<file path="config.mk">
export PLATFORM = asap7
export DESIGN_NAME = apb_requester_flat
export DESIGN_NICKNAME = d
export VERILOG_FILES = /design/src/rtl/apb_requester_if.sv /design/src/rtl/apb_requester.sv /design/src/flat_wrapper.sv
export SDC_FILE = /design/constraint.sdc
export NUM_CORES = 1
export LEC_CHECK = 0
export BUFFER_PORTS_ARGS = -buffer_cell BUFx4_ASAP7_75t_R
export CORE_MARGIN = 1
export CORE_UTILIZATION = 54
export CORNER = TC
export DETAILED_ROUTE_END_ITERATION = 12
export PLACE_DENSITY = 0.9
export SYNTH_ARGS = -nofsm -noshare
export SYNTH_HDL_FRONTEND = slang
export SYNTH_SLANG_ARGS = --single-unit
</file>
<file path="constraint.sdc">
# times in ps, capacitances in fF
create_clock -name pclk -period 714 [get_ports pclk]
set_input_delay 71.4 -clock pclk [delete_from_list [all_inputs] [get_ports pclk]]
set_output_delay 71.4 -clock pclk [all_outputs]
set_load 5 [all_outputs]
</file>
<file path="src/rtl/apb_requester_if.sv">
// Command, response and APB bus signals of the APB requester, grouped as one bundle.
// The master modport is the requester's view; slave is the environment's view.
interface apb_requester_if #(
  parameter int unsigned ADDR_W = 5,
  parameter int unsigned DATA_W = 32
);
  // Command channel
  logic              cmd_valid;
  logic              cmd_ready;
  logic              cmd_write;
  logic [ADDR_W-1:0] cmd_addr;
  logic [DATA_W-1:0] cmd_wdata;
  // Response channel
  logic              rsp_valid;
  logic              rsp_ready;
  logic [DATA_W-1:0] rsp_rdata;
  logic              rsp_err;
  // APB bus
  logic              psel;
  logic              penable;
  logic              pwrite;
  logic [ADDR_W-1:0] paddr;
  logic [DATA_W-1:0] pwdata;
  logic              pready;
  logic [DATA_W-1:0] prdata;

  modport master (
    input  cmd_valid, cmd_write, cmd_addr, cmd_wdata, rsp_ready, pready, prdata,
    output cmd_ready, rsp_valid, rsp_rdata, rsp_err, psel, penable, pwrite, paddr, pwdata
  );

  modport slave (
    output cmd_valid, cmd_write, cmd_addr, cmd_wdata, rsp_ready, pready, prdata,
    input  cmd_ready, rsp_valid, rsp_rdata, rsp_err, psel, penable, pwrite, paddr, pwdata
  );
endinterface

</file>
<file path="src/rtl/apb_requester.sv">
// APB requester: accepts one command on a valid/ready channel, runs it as a single APB
// transfer (SETUP then ACCESS, honouring wait states) and returns the result on a
// valid/ready response channel. A timeout aborts transfers whose completer never answers.
module apb_requester #(
  parameter int unsigned ADDR_W  = 5,
  parameter int unsigned DATA_W  = 32,
  parameter int unsigned TIMEOUT = 16
) (
  input logic             pclk,
  input logic             prst_n,
  apb_requester_if.master bus
);

  // A zero-width counter is not legal, so TIMEOUT = 0 keeps a 1-bit (saturating) counter.
  localparam int unsigned CntW = (TIMEOUT > 0) ? $clog2(TIMEOUT + 1) : 1;

  typedef enum logic [1:0] {StIdle, StSetup, StAccess, StResp} state_e;

  state_e            state_q;
  logic [CntW-1:0]   wait_cnt_q;
  logic              psel_q;
  logic              penable_q;
  logic              pwrite_q;
  logic [ADDR_W-1:0] paddr_q;
  logic [DATA_W-1:0] pwdata_q;
  logic              rsp_valid_q;
  logic [DATA_W-1:0] rsp_rdata_q;
  logic              rsp_err_q;
  logic              timeout_hit;

  // The current ACCESS cycle is the TIMEOUT-th one (counter starts at 0 in the first).
  assign timeout_hit = (TIMEOUT != 0) && (32'(wait_cnt_q) == TIMEOUT - 1);

  // Transfer FSM with all bus and response outputs registered.
  always_ff @(posedge pclk or negedge prst_n) begin
    if (!prst_n) begin
      state_q     <= StIdle;
      wait_cnt_q  <= '0;
      psel_q      <= 1'b0;
      penable_q   <= 1'b0;
      pwrite_q    <= 1'b0;
      paddr_q     <= '0;
      pwdata_q    <= '0;
      rsp_valid_q <= 1'b0;
      rsp_rdata_q <= '0;
      rsp_err_q   <= 1'b0;
    end else begin
      case (state_q)
        StIdle: begin
          if (bus.cmd_valid) begin
            pwrite_q  <= bus.cmd_write;
            paddr_q   <= bus.cmd_addr;
            pwdata_q  <= bus.cmd_wdata;
            psel_q    <= 1'b1;
            penable_q <= 1'b0;
            state_q   <= StSetup;
          end
        end
        StSetup: begin
          penable_q  <= 1'b1;
          wait_cnt_q <= '0;
          state_q    <= StAccess;
        end
        StAccess: begin
          if (bus.pready) begin
            // Success wins even on the timeout cycle.
            rsp_rdata_q <= pwrite_q ? '0 : bus.prdata;
            rsp_err_q   <= 1'b0;
            psel_q      <= 1'b0;
            penable_q   <= 1'b0;
            rsp_valid_q <= 1'b1;
            state_q     <= StResp;
          end else if (timeout_hit) begin
            rsp_rdata_q <= '0;
            rsp_err_q   <= 1'b1;
            psel_q      <= 1'b0;
            penable_q   <= 1'b0;
            rsp_valid_q <= 1'b1;
            state_q     <= StResp;
          end else if (wait_cnt_q != '1) begin
            wait_cnt_q <= wait_cnt_q + CntW'(1);
          end
        end
        StResp: begin
          if (bus.rsp_ready) begin
            rsp_valid_q <= 1'b0;
            state_q     <= StIdle;
          end
        end
        default: begin
          psel_q      <= 1'b0;
          penable_q   <= 1'b0;
          rsp_valid_q <= 1'b0;
          state_q     <= StIdle;
        end
      endcase
    end
  end

  assign bus.cmd_ready = (state_q == StIdle);
  assign bus.psel      = psel_q;
  assign bus.penable   = penable_q;
  assign bus.pwrite    = pwrite_q;
  assign bus.paddr     = paddr_q;
  assign bus.pwdata    = pwdata_q;
  assign bus.rsp_valid = rsp_valid_q;
  assign bus.rsp_rdata = rsp_rdata_q;
  assign bus.rsp_err   = rsp_err_q;

endmodule

</file>
<file path="src/flat_wrapper.sv">
// flat-port wrapper written by rule: the top's interface ports become plain ports
module apb_requester_flat 
#(
  parameter int unsigned ADDR_W  = 5,
  parameter int unsigned DATA_W  = 32,
  parameter int unsigned TIMEOUT = 16
)
  (pclk, prst_n, bus_cmd_valid, bus_cmd_write, bus_cmd_addr, bus_cmd_wdata, bus_rsp_ready, bus_pready, bus_prdata, bus_cmd_ready, bus_rsp_valid, bus_rsp_rdata, bus_rsp_err, bus_psel, bus_penable, bus_pwrite, bus_paddr, bus_pwdata);
  apb_requester_if #(.ADDR_W(ADDR_W), .DATA_W(DATA_W)) bus_i ();
  input logic pclk;
  input logic prst_n;
  input wire logic [$bits(bus_i.cmd_valid)-1:0] bus_cmd_valid;
  input wire logic [$bits(bus_i.cmd_write)-1:0] bus_cmd_write;
  input wire logic [$bits(bus_i.cmd_addr)-1:0] bus_cmd_addr;
  input wire logic [$bits(bus_i.cmd_wdata)-1:0] bus_cmd_wdata;
  input wire logic [$bits(bus_i.rsp_ready)-1:0] bus_rsp_ready;
  input wire logic [$bits(bus_i.pready)-1:0] bus_pready;
  input wire logic [$bits(bus_i.prdata)-1:0] bus_prdata;
  output wire logic [$bits(bus_i.cmd_ready)-1:0] bus_cmd_ready;
  output wire logic [$bits(bus_i.rsp_valid)-1:0] bus_rsp_valid;
  output wire logic [$bits(bus_i.rsp_rdata)-1:0] bus_rsp_rdata;
  output wire logic [$bits(bus_i.rsp_err)-1:0] bus_rsp_err;
  output wire logic [$bits(bus_i.psel)-1:0] bus_psel;
  output wire logic [$bits(bus_i.penable)-1:0] bus_penable;
  output wire logic [$bits(bus_i.pwrite)-1:0] bus_pwrite;
  output wire logic [$bits(bus_i.paddr)-1:0] bus_paddr;
  output wire logic [$bits(bus_i.pwdata)-1:0] bus_pwdata;
  assign bus_i.cmd_valid = bus_cmd_valid;
  assign bus_i.cmd_write = bus_cmd_write;
  assign bus_i.cmd_addr = bus_cmd_addr;
  assign bus_i.cmd_wdata = bus_cmd_wdata;
  assign bus_i.rsp_ready = bus_rsp_ready;
  assign bus_i.pready = bus_pready;
  assign bus_i.prdata = bus_prdata;
  assign bus_cmd_ready = bus_i.cmd_ready;
  assign bus_rsp_valid = bus_i.rsp_valid;
  assign bus_rsp_rdata = bus_i.rsp_rdata;
  assign bus_rsp_err = bus_i.rsp_err;
  assign bus_psel = bus_i.psel;
  assign bus_penable = bus_i.penable;
  assign bus_pwrite = bus_i.pwrite;
  assign bus_paddr = bus_i.paddr;
  assign bus_pwdata = bus_i.pwdata;
  apb_requester #(.ADDR_W(ADDR_W), .DATA_W(DATA_W), .TIMEOUT(TIMEOUT)) u_core (.pclk(pclk), .prst_n(prst_n), .bus(bus_i));
endmodule
</file>
=== Word-level counts from Yosys, hierarchy flattened ===
Cells that the tools add are included.

* Flip-flop bits (word level): 81
* Input port bits: 75
* Output and inout port bits: 75
* Logic and storage cells: 58

* $add $sub $neg: 1
* Eq/ne operators: 11
* Multiplexer cells: 23
* Reduce and logical (&&, ||, !) cells: 13

{| class="wikitable"
|+ Operator list
! kind !! count
|-
| $mux W32 || 3
|-
| $mux W5 || 3
|-
| $reduce_and A3 Y1 || 4
|-
| $pmux W5 S2 || 1
|-
| $mux W1 || 8
|-
| $mux W2 || 4
|-
| $ne A2 B2 Y1 const B || 4
|-
| $pmux W2 S4 || 1
|-
| $reduce_bool A2 Y1 || 4
|-
| $add A5 B1 Y5 const B || 1
|-
| $eq A5 B4 Y1 const B || 1
|-
| $ne A5 B5 Y1 const B || 1
|-
| $eq A2 B2 Y1 const B || 2
|-
| $pmux W1 S2 || 2
|-
| $reduce_and A2 Y1 || 2
|-
| $reduce_and A4 Y1 || 1
|-
| $ne A3 B2 Y1 const B || 1
|-
| $pmux W1 S3 || 1
|-
| $reduce_bool A3 Y1 || 1
|-
| $eq A2 B1 Y1 const B || 1
|-
| $logic_not A2 Y1 || 1
|-
| $ne A2 B1 Y1 const B || 1
|}

=== Logic depth before layout (Yosys ltp) ===
Gate-level depths: netlist (run 1).

* Depth in word-level cells: 5
* Depth in mapped cells: 6
* Mapped depth without buffers: 4

=== Worst setup path after synthesis (run 1) ===
OpenSTA, ideal clock, no wires.

* Kind: reg2reg
* From: reg u_core.wait_cnt_q[1]
* To: reg u_core.state_q[0]
* Setup time: 27.3 ps
* Arrival: 229.5 ps
* Required time: 686.7 ps
* Setup slack: 457.3 ps
* Cell stages (with the launch flop): 7
* Buffers on the path: 2
* Period minus slack after synthesis: 256.7 ps
* Cells stage by stage: DFFASRHQNx1 > OR4x1 > OA21x2 > OR3x1 > BUFx6f > BUFx12f > NAND3x1

* Cells in the longest elaborated chain, start to end: 3

{| class="wikitable"
|+ Ends and longest elaborated chain
! element !! RTL line !! text
|-
| from (decl) || apb_requester.sv:20 || <nowiki>logic [CntW-1:0] wait_cnt_q;</nowiki>
|-
| from (signal assigned) || apb_requester.sv:81 || <nowiki>wait_cnt_q <= wait_cnt_q + CntW'(1);</nowiki>
|-
| $eq A5 B4 Y1 || apb_requester.sv:32 || <nowiki>assign timeout_hit = (TIMEOUT != 0) && (32'(wait_cnt_q) == TIMEOUT - 1);</nowiki>
|-
| $ne A3 B2 Y1 (no source line) || n/a ||
|-
| $reduce_and A3 Y1 (no source line) || n/a ||
|-
| to (signal assigned) || apb_requester.sv:37 || <nowiki>state_q <= StIdle;</nowiki>
|-
| to (signal assigned) || apb_requester.sv:56 || <nowiki>state_q <= StSetup;</nowiki>
|-
| to (signal assigned) || apb_requester.sv:62 || <nowiki>state_q <= StAccess;</nowiki>
|-
| to (decl) || apb_requester.sv:19 || <nowiki>state_e state_q;</nowiki>
|}

No other way between the ends.
A chain may end at the register's enable or synchronous reset.

=== Final worst setup path (run 1) ===
* From: reg u_core.wait_cnt_q[2]
* To: reg u_core.penable_q (netlist: u_core.bus.penable)

* Cells in the longest elaborated chain, start to end: 3

{| class="wikitable"
|+ Ends and longest elaborated chain
! element !! RTL line !! text
|-
| $eq A5 B4 Y1 || apb_requester.sv:32 ||
|-
| $ne A3 B2 Y1 (no source line) || n/a ||
|-
| $reduce_and A3 Y1 (no source line) || n/a ||
|-
| to (signal assigned) || apb_requester.sv:40 || <nowiki>penable_q <= 1'b0;</nowiki>
|-
| to (signal assigned) || apb_requester.sv:55 || <nowiki>penable_q <= 1'b0;</nowiki>
|-
| to (signal assigned) || apb_requester.sv:60 || <nowiki>penable_q <= 1'b1;</nowiki>
|-
| to (decl) || apb_requester.sv:22 || <nowiki>logic penable_q;</nowiki>
|}

No other way between the ends.

==> metrics.txt, run 1 <==
worst slack, placed=362 ps; RR Endpoint=u_core.bus.penable$_DFFE_PN0P_; Util after Layout=0.782; worst-case vdd ir drop=0.00309 V; RSZ-0062 raised after global routing=no; Area Growth Syn to Fin=40.9%; Final Hold Vio Count=0; global-route wire length before repair=1.77 mm; Min-Delay Path Depth=2; Netlist cell types=25; Layout Nets=617; DR vias=3681; largest net degree at the start of global routing=82; Setup Skew=6.84 ps; Synth top area share=0.609; full die area=136 um2; Synth area leader=DFFASRHQNx1; achievable clock frequency=2.76 GHz; Yosys reg bits=81; buffers from clock root to sink, at most=2; Die Ht=11.7 um; Worst Setup End Kind=register; Die W=11.7 um; commonest non-fill, non-tap cell in the layout=BUFx4; post-route clock period utilization=0.507; fill cell count=421; Fin Setup TNS=0 ps; DP HPWL=842 um; Req. time, crit path=773 ps; DRT iter0 DRCs=135; CTS Buf Count=9; vias in the first global route=3599; Mean Syn Cell Area=0.159 um2; Mapped Cells=318; Wirelength per Cell=1.79 um; Skew-Pair Late Insertion Delay=65 ps; total grt overflow=0; Final Max Slew Viols=0; CP Launch Type=register; Buffers on Ports=149; main area contributors after synthesis=DFFASRHQNx1 61%, AO22x2 8.1%, AND2x2 7.1%; Critical Path Source=u_core.wait_cnt_q[2]$_DFFE_PN0P_; commonest cells after routing, fill and taps aside=149 x BUFx4, 81 x DFFASRHQNx1, 81 x TIEHIx1, 79 x INVx1; CP endpoint=u_core.bus.penable$_DFFE_PN0P_; actual slew at the worst max-slew pin=254 ps; Non-Filler Instances=616; Final Critical Period=362 ps; reg2reg path depth=4; headroom to the max-slew limit=0.208; worst-path fanout max=36; crit path DAT=421 ps; DP Area=69.6 um2; Pre-antenna DRT Iters=3; drt total wl=1.10 mm; Post-Syn Area=50.4 um2; Cell Rows=35; final critical-path setup slack=352 ps; Placeable Area=90.8 um2; Worst-path clk slew=38 ps; P_leak=51.1 nW; ANT cells=0; layout cell share with drive strength beyond 1=0.438; setup slack, reg-to-reg=352 ps; Hold WC Path Type=input pin to register; CTS tree=done; pwr/cell area=9280 mW/mm2; starting density of the core=0.555; Sink Count=81; H-tree depth=3; Clock Tree Root=BUFx2; DR vias/cell=5.98; maxcap violations=0; hold_buf cts=0; final weighted congestion in routability-driven placement=0.534; DRT antenna net count=0; Ports=150; postcts setup bufs=0; fin area=71.0 um2; Placed Instances=601; status=finished, final reports clean; Seq/Total Area, Yosys=0.609; DRC violations left=0; WS Path Type=register to register; R2R Path Start=u_core.wait_cnt_q[2]$_DFFE_PN0P_; synth warn=1; Final Setup Violations=0; CTS resizes=0; gr usage total=0.101
==> cells in the mapped netlist <==
library cell,count
AND2x2,41
AOI221x1,1
OR2x2,1
OR3x1,2
BUFx2,13
AO21x1,41
DFFASRHQNx1,81
NAND3x1,1
TIEHIx1,1
AOI211x1,1
BUFx6f,3
OA211x2,1
OR4x1,2
INVx1,79
AND4x1,1
BUFx12f,1
OA21x2,3
AO22x1,4
OR5x1,1
OAI21x1,1
NAND2x1,2
NOR2x1,4
AO22x2,28
AOI22x1,1
AND3x1,4
==> critical path: stages, from the launching register on <==
cell and delay [ps]:
DFFASRHQNx1 80, OR4x1 50, OA21x2 28, OR3x1 111
OA211x2 87
==> stage by stage <==
stage / hold slack (ps) / power (mW)
floorplan: 50.2 / 0.472
detailed placement: 57.0 / 0.590
global route: 13.8 / 0.680
CTS: 18.2 / 0.661
global placement: 57.2 / 0.584
finish: 19.3 / 0.659
==> worst min-delay path by stage <==
stage / from / end / slack (ps)
after global routing: bus_pready / u_core.bus.rsp_err$_DFFE_PN0P_ / 14
after floorplan: prst_n / u_core.bus.paddr[0]$_DFFE_PN0P_ / 50
after global placement: u_core.bus.rsp_valid$_DFFE_PN0P_ / u_core.bus.rsp_valid$_DFFE_PN0P_ / 57
after CTS: bus_pready / u_core.bus.rsp_err$_DFFE_PN0P_ / 18
final: bus_pready / u_core.bus.rsp_err$_DFFE_PN0P_ / 19
after detailed placement: u_core.bus.rsp_valid$_DFFE_PN0P_ / u_core.bus.rsp_valid$_DFFE_PN0P_ / 57
==> power by group <==
part	leakage (nW)	switching [mW]	internal (mW)
Combinational	36.0	0.197	0.160
Clock	1.63	0.0457	0.0280
Sequential	13.4	0.0228	0.205
==> registers in the layout, indices dropped and copies added, names as in the netlist <==
register,count
u_core.bus.pwdata,32
u_core.bus.rsp_rdata,32
u_core.bus.paddr,5
u_core.wait_cnt_q,5
u_core.state_q,2
u_core.bus.penable,1
u_core.bus.psel,1
u_core.bus.pwrite,1
u_core.bus.rsp_err,1
u_core.bus.rsp_valid,1
==> metal layers <==
metal / up-vias / global-route usage / wire [um]
M5: 0 / 0.0386 / 66
M2: 1928 / 0.229 / 367
M1: 1360 / - / -
M3: 310 / 0.193 / 513
M7: - / 0 / 0
M4: 83 / 0.0423 / 155
M6: 0 / 0 / 0
==> area by class of cell <==
class	instances	area [um2]	area share
tap	70	2.04	0.0287
tie	81	3.54	0.0499
clock buffer	12	1.14	0.0160
inverter	79	3.46	0.0487
sequential	81	30.7	0.432
multi-input combinational	140	14.6	0.205
clock inverter	3	0.277	0.00390
timing repair buffer	150	15.3	0.215
==> logic make-up (layout without fill, tap and decap cells) <==
group / Yosys count / in the layout / synth area share
buffers and inverters: 96 / 244 / 0.101
AOI/OAI and AO/OA: 81 / 81 / 0.184
and+or+nand+nor: 59 / 59 / 0.105
other: 1 / 81 / 0.000868
DFF: 81 / 81 / 0.609
(Power assumes the default switching activity.)
==> inputs of run 2 (changes only) <==
- CORE_UTILIZATION: 54 -> 50
- PLACE_DENSITY: 0.9 -> 0.85
- clock period: 714 -> 351 ps (I/O delays scaled with it)
==> metrics.txt, run 2 (same netlist as run 1, synthesis figures left out) <==
Setup Skew=6.13 ps; Top delay family on crit path=compound AO/OA/AOI/OAI gates; worst hold slack=7.40 ps; reg2reg path depth=5; Fin Setup TNS=0 ps; fill cell count=466; postcts setup bufs=0; Wirelength per Cell=1.74 um; post-route clock period utilization=0.839; DRT antenna net count=0; CP max stage cell=DFFASRHQNx1; Worst-path clk slew=38 ps; CTS tree=done; full die area=145 um2; pwr/cell area=18300 mW/mm2; setup slack, reg-to-reg=57 ps; Stages on worst setup path=5; crit path DAT=353 ps; Placeable Area=97.1 um2; drt total wl=1.15 mm; headroom to the max-slew limit=0.308; worst-path fanout max=36; DP HPWL=856 um; Pre-antenna DRT Iters=4; delay of the slowest critical-path stage=82 ps; Worst Hold Endpoint=u_core.bus.pwdata[12]$_DFFE_PN0P_; Min-Delay Path Depth=3; gr usage total=0.0990; Final Critical Period=294 ps; Worst Setup End Kind=register; Cell Rows=36; DR vias=3868; Area Growth Syn to Fin=47.4%; Req. time, crit path=410 ps; WS Path Type=register to register; commonest cells after routing, fill and taps aside=149 x BUFx4, 81 x DFFASRHQNx1, 81 x TIEHIx1, 79 x INVx1, 47 x BUFx2; buffers from clock root to sink, at most=2; status=finished, final reports clean; worst-case vdd ir drop=0.00701 V; Skew-Pair Late Insertion Delay=64 ps; layout cell share with drive strength beyond 1=0.476; starting density of the core=0.519; RR Endpoint=u_core.bus.penable$_DFFE_PN0P_; RSZ-0062 raised after global routing=no; hold wc startpoint=bus_cmd_wdata[12]; total grt overflow=0; CP cell instances=OR4x1 -> OA21x2 -> OR3x1 -> BUFx3 -> OA211x2; P_leak=54.6 nW; achievable clock frequency=3.40 GHz; vias in the first global route=3874; DRC violations left=0; Hold WC Path Type=input pin to register; commonest non-fill, non-tap cell in the layout=BUFx4; DR vias/cell=5.88; maxcap violations=0; Final Max Slew Viols=0; Buffers on Ports=149; DRT iter0 DRCs=120; Clock Tree Root=BUFx2; H-tree depth=3; ANT cells=0; global-route wire length before repair=1.87 mm; Final Hold Vio Count=0; Die Ht=12.0 um; Sink Count=81; R2R Path Start=u_core.wait_cnt_q[1]$_DFFE_PN0P_; final weighted congestion in routability-driven placement=0.530; Layout Nets=657; Final Setup Violations=0; Buf/Inv on CP=1; CP Launch Type=register; actual slew at the worst max-slew pin=221 ps; Die W=12.0 um; largest net degree at the start of global routing=82; Ports=150; CTS Buf Count=9
-- run 2: cell count changes in the layout (fill, tap and decap cells not counted), sizes merged --
cell / change
BUF: +42
INV: -2
-- run 2: worst max path at each step --
| stage | from | to | slack [ps] |
|---|---|---|---|
| 6_report | u_core.wait_cnt_q[1]$_DFFE_PN0P_ | u_core.bus.penable$_DFFE_PN0P_ | 57 |
| 5_1_grt | u_core.wait_cnt_q[1]$_DFFE_PN0P_ | u_core.bus.penable$_DFFE_PN0P_ | 45 |
| 4_1_cts | u_core.wait_cnt_q[1]$_DFFE_PN0P_ | u_core.bus.penable$_DFFE_PN0P_ | 53 |
| 3_5_place_dp | u_core.wait_cnt_q[1]$_DFFE_PN0P_ | u_core.bus.penable$_DFFE_PN0P_ | 64 |
| 3_3_place_gp | u_core.wait_cnt_q[1]$_DFFE_PN0P_ | u_core.bus.penable$_DFFE_PN0P_ | 69 |
| 2_1_floorplan | u_core.wait_cnt_q[1]$_DFFE_PN0P_ | u_core.state_q[0]$_DFFE_PN0P_ | 94 |
-- run 2: final cells by class --
type | instances | area, um2 | share of cell area
flip-flops and latches | 81 | 30.7 | 0.413
multi-input cells | 140 | 14.6 | 0.196
clock inverters | 1 | 0.0729 | 0.000981
inverters | 79 | 3.46 | 0.0465
tie cells | 81 | 3.54 | 0.0477
repair buffers | 190 | 18.4 | 0.247
clock buffers | 14 | 1.49 | 0.0200
well taps | 72 | 2.10 | 0.0283
-- run 2: timing repair --
action | 4_1_cts | 5_1_grt
gates resized for setup | 0 | 0
endpoints found under the setup margin | 0 | 0
hold endpoints to repair | 35 | 8
hold buffers | 36 | 1
-- run 2: tightest hold or removal path, stage by stage --
cell,delay [ps]
BUFx4,21
AND2x2,19
AO21x1,17
-- run 2: stage by stage --
step	cells	cell area (um2)	power, mW	setup WS [ps]	utilization
detailed placement	606	70.0	1.20	63.8	0.721
floorplan	398	53.9	0.961	94.3	-
CTS	657	74.2	1.36	53.0	0.764
global route	658	74.3	1.40	45.2	0.765
global placement	606	70.0	1.19	68.8	0.721
finish	658	74.3	1.36	56.5	0.765
-- run 2: layer usage --
metal  wire length (um)  track usage  share of wire
M6                    0            0              0
M7                    0            0              0
M5                   79       0.0474          0.069
M3                  556        0.196           0.48
M4                  132       0.0361           0.11
M2                  380        0.210           0.33
-- run 2: power by group --
group	internal (mW)	total [mW]	switching, mW
clock	0.0724	0.159	0.0868
combinational	0.332	0.738	0.406
sequential	0.418	0.463	0.0452
total	0.822	1.36	0.538
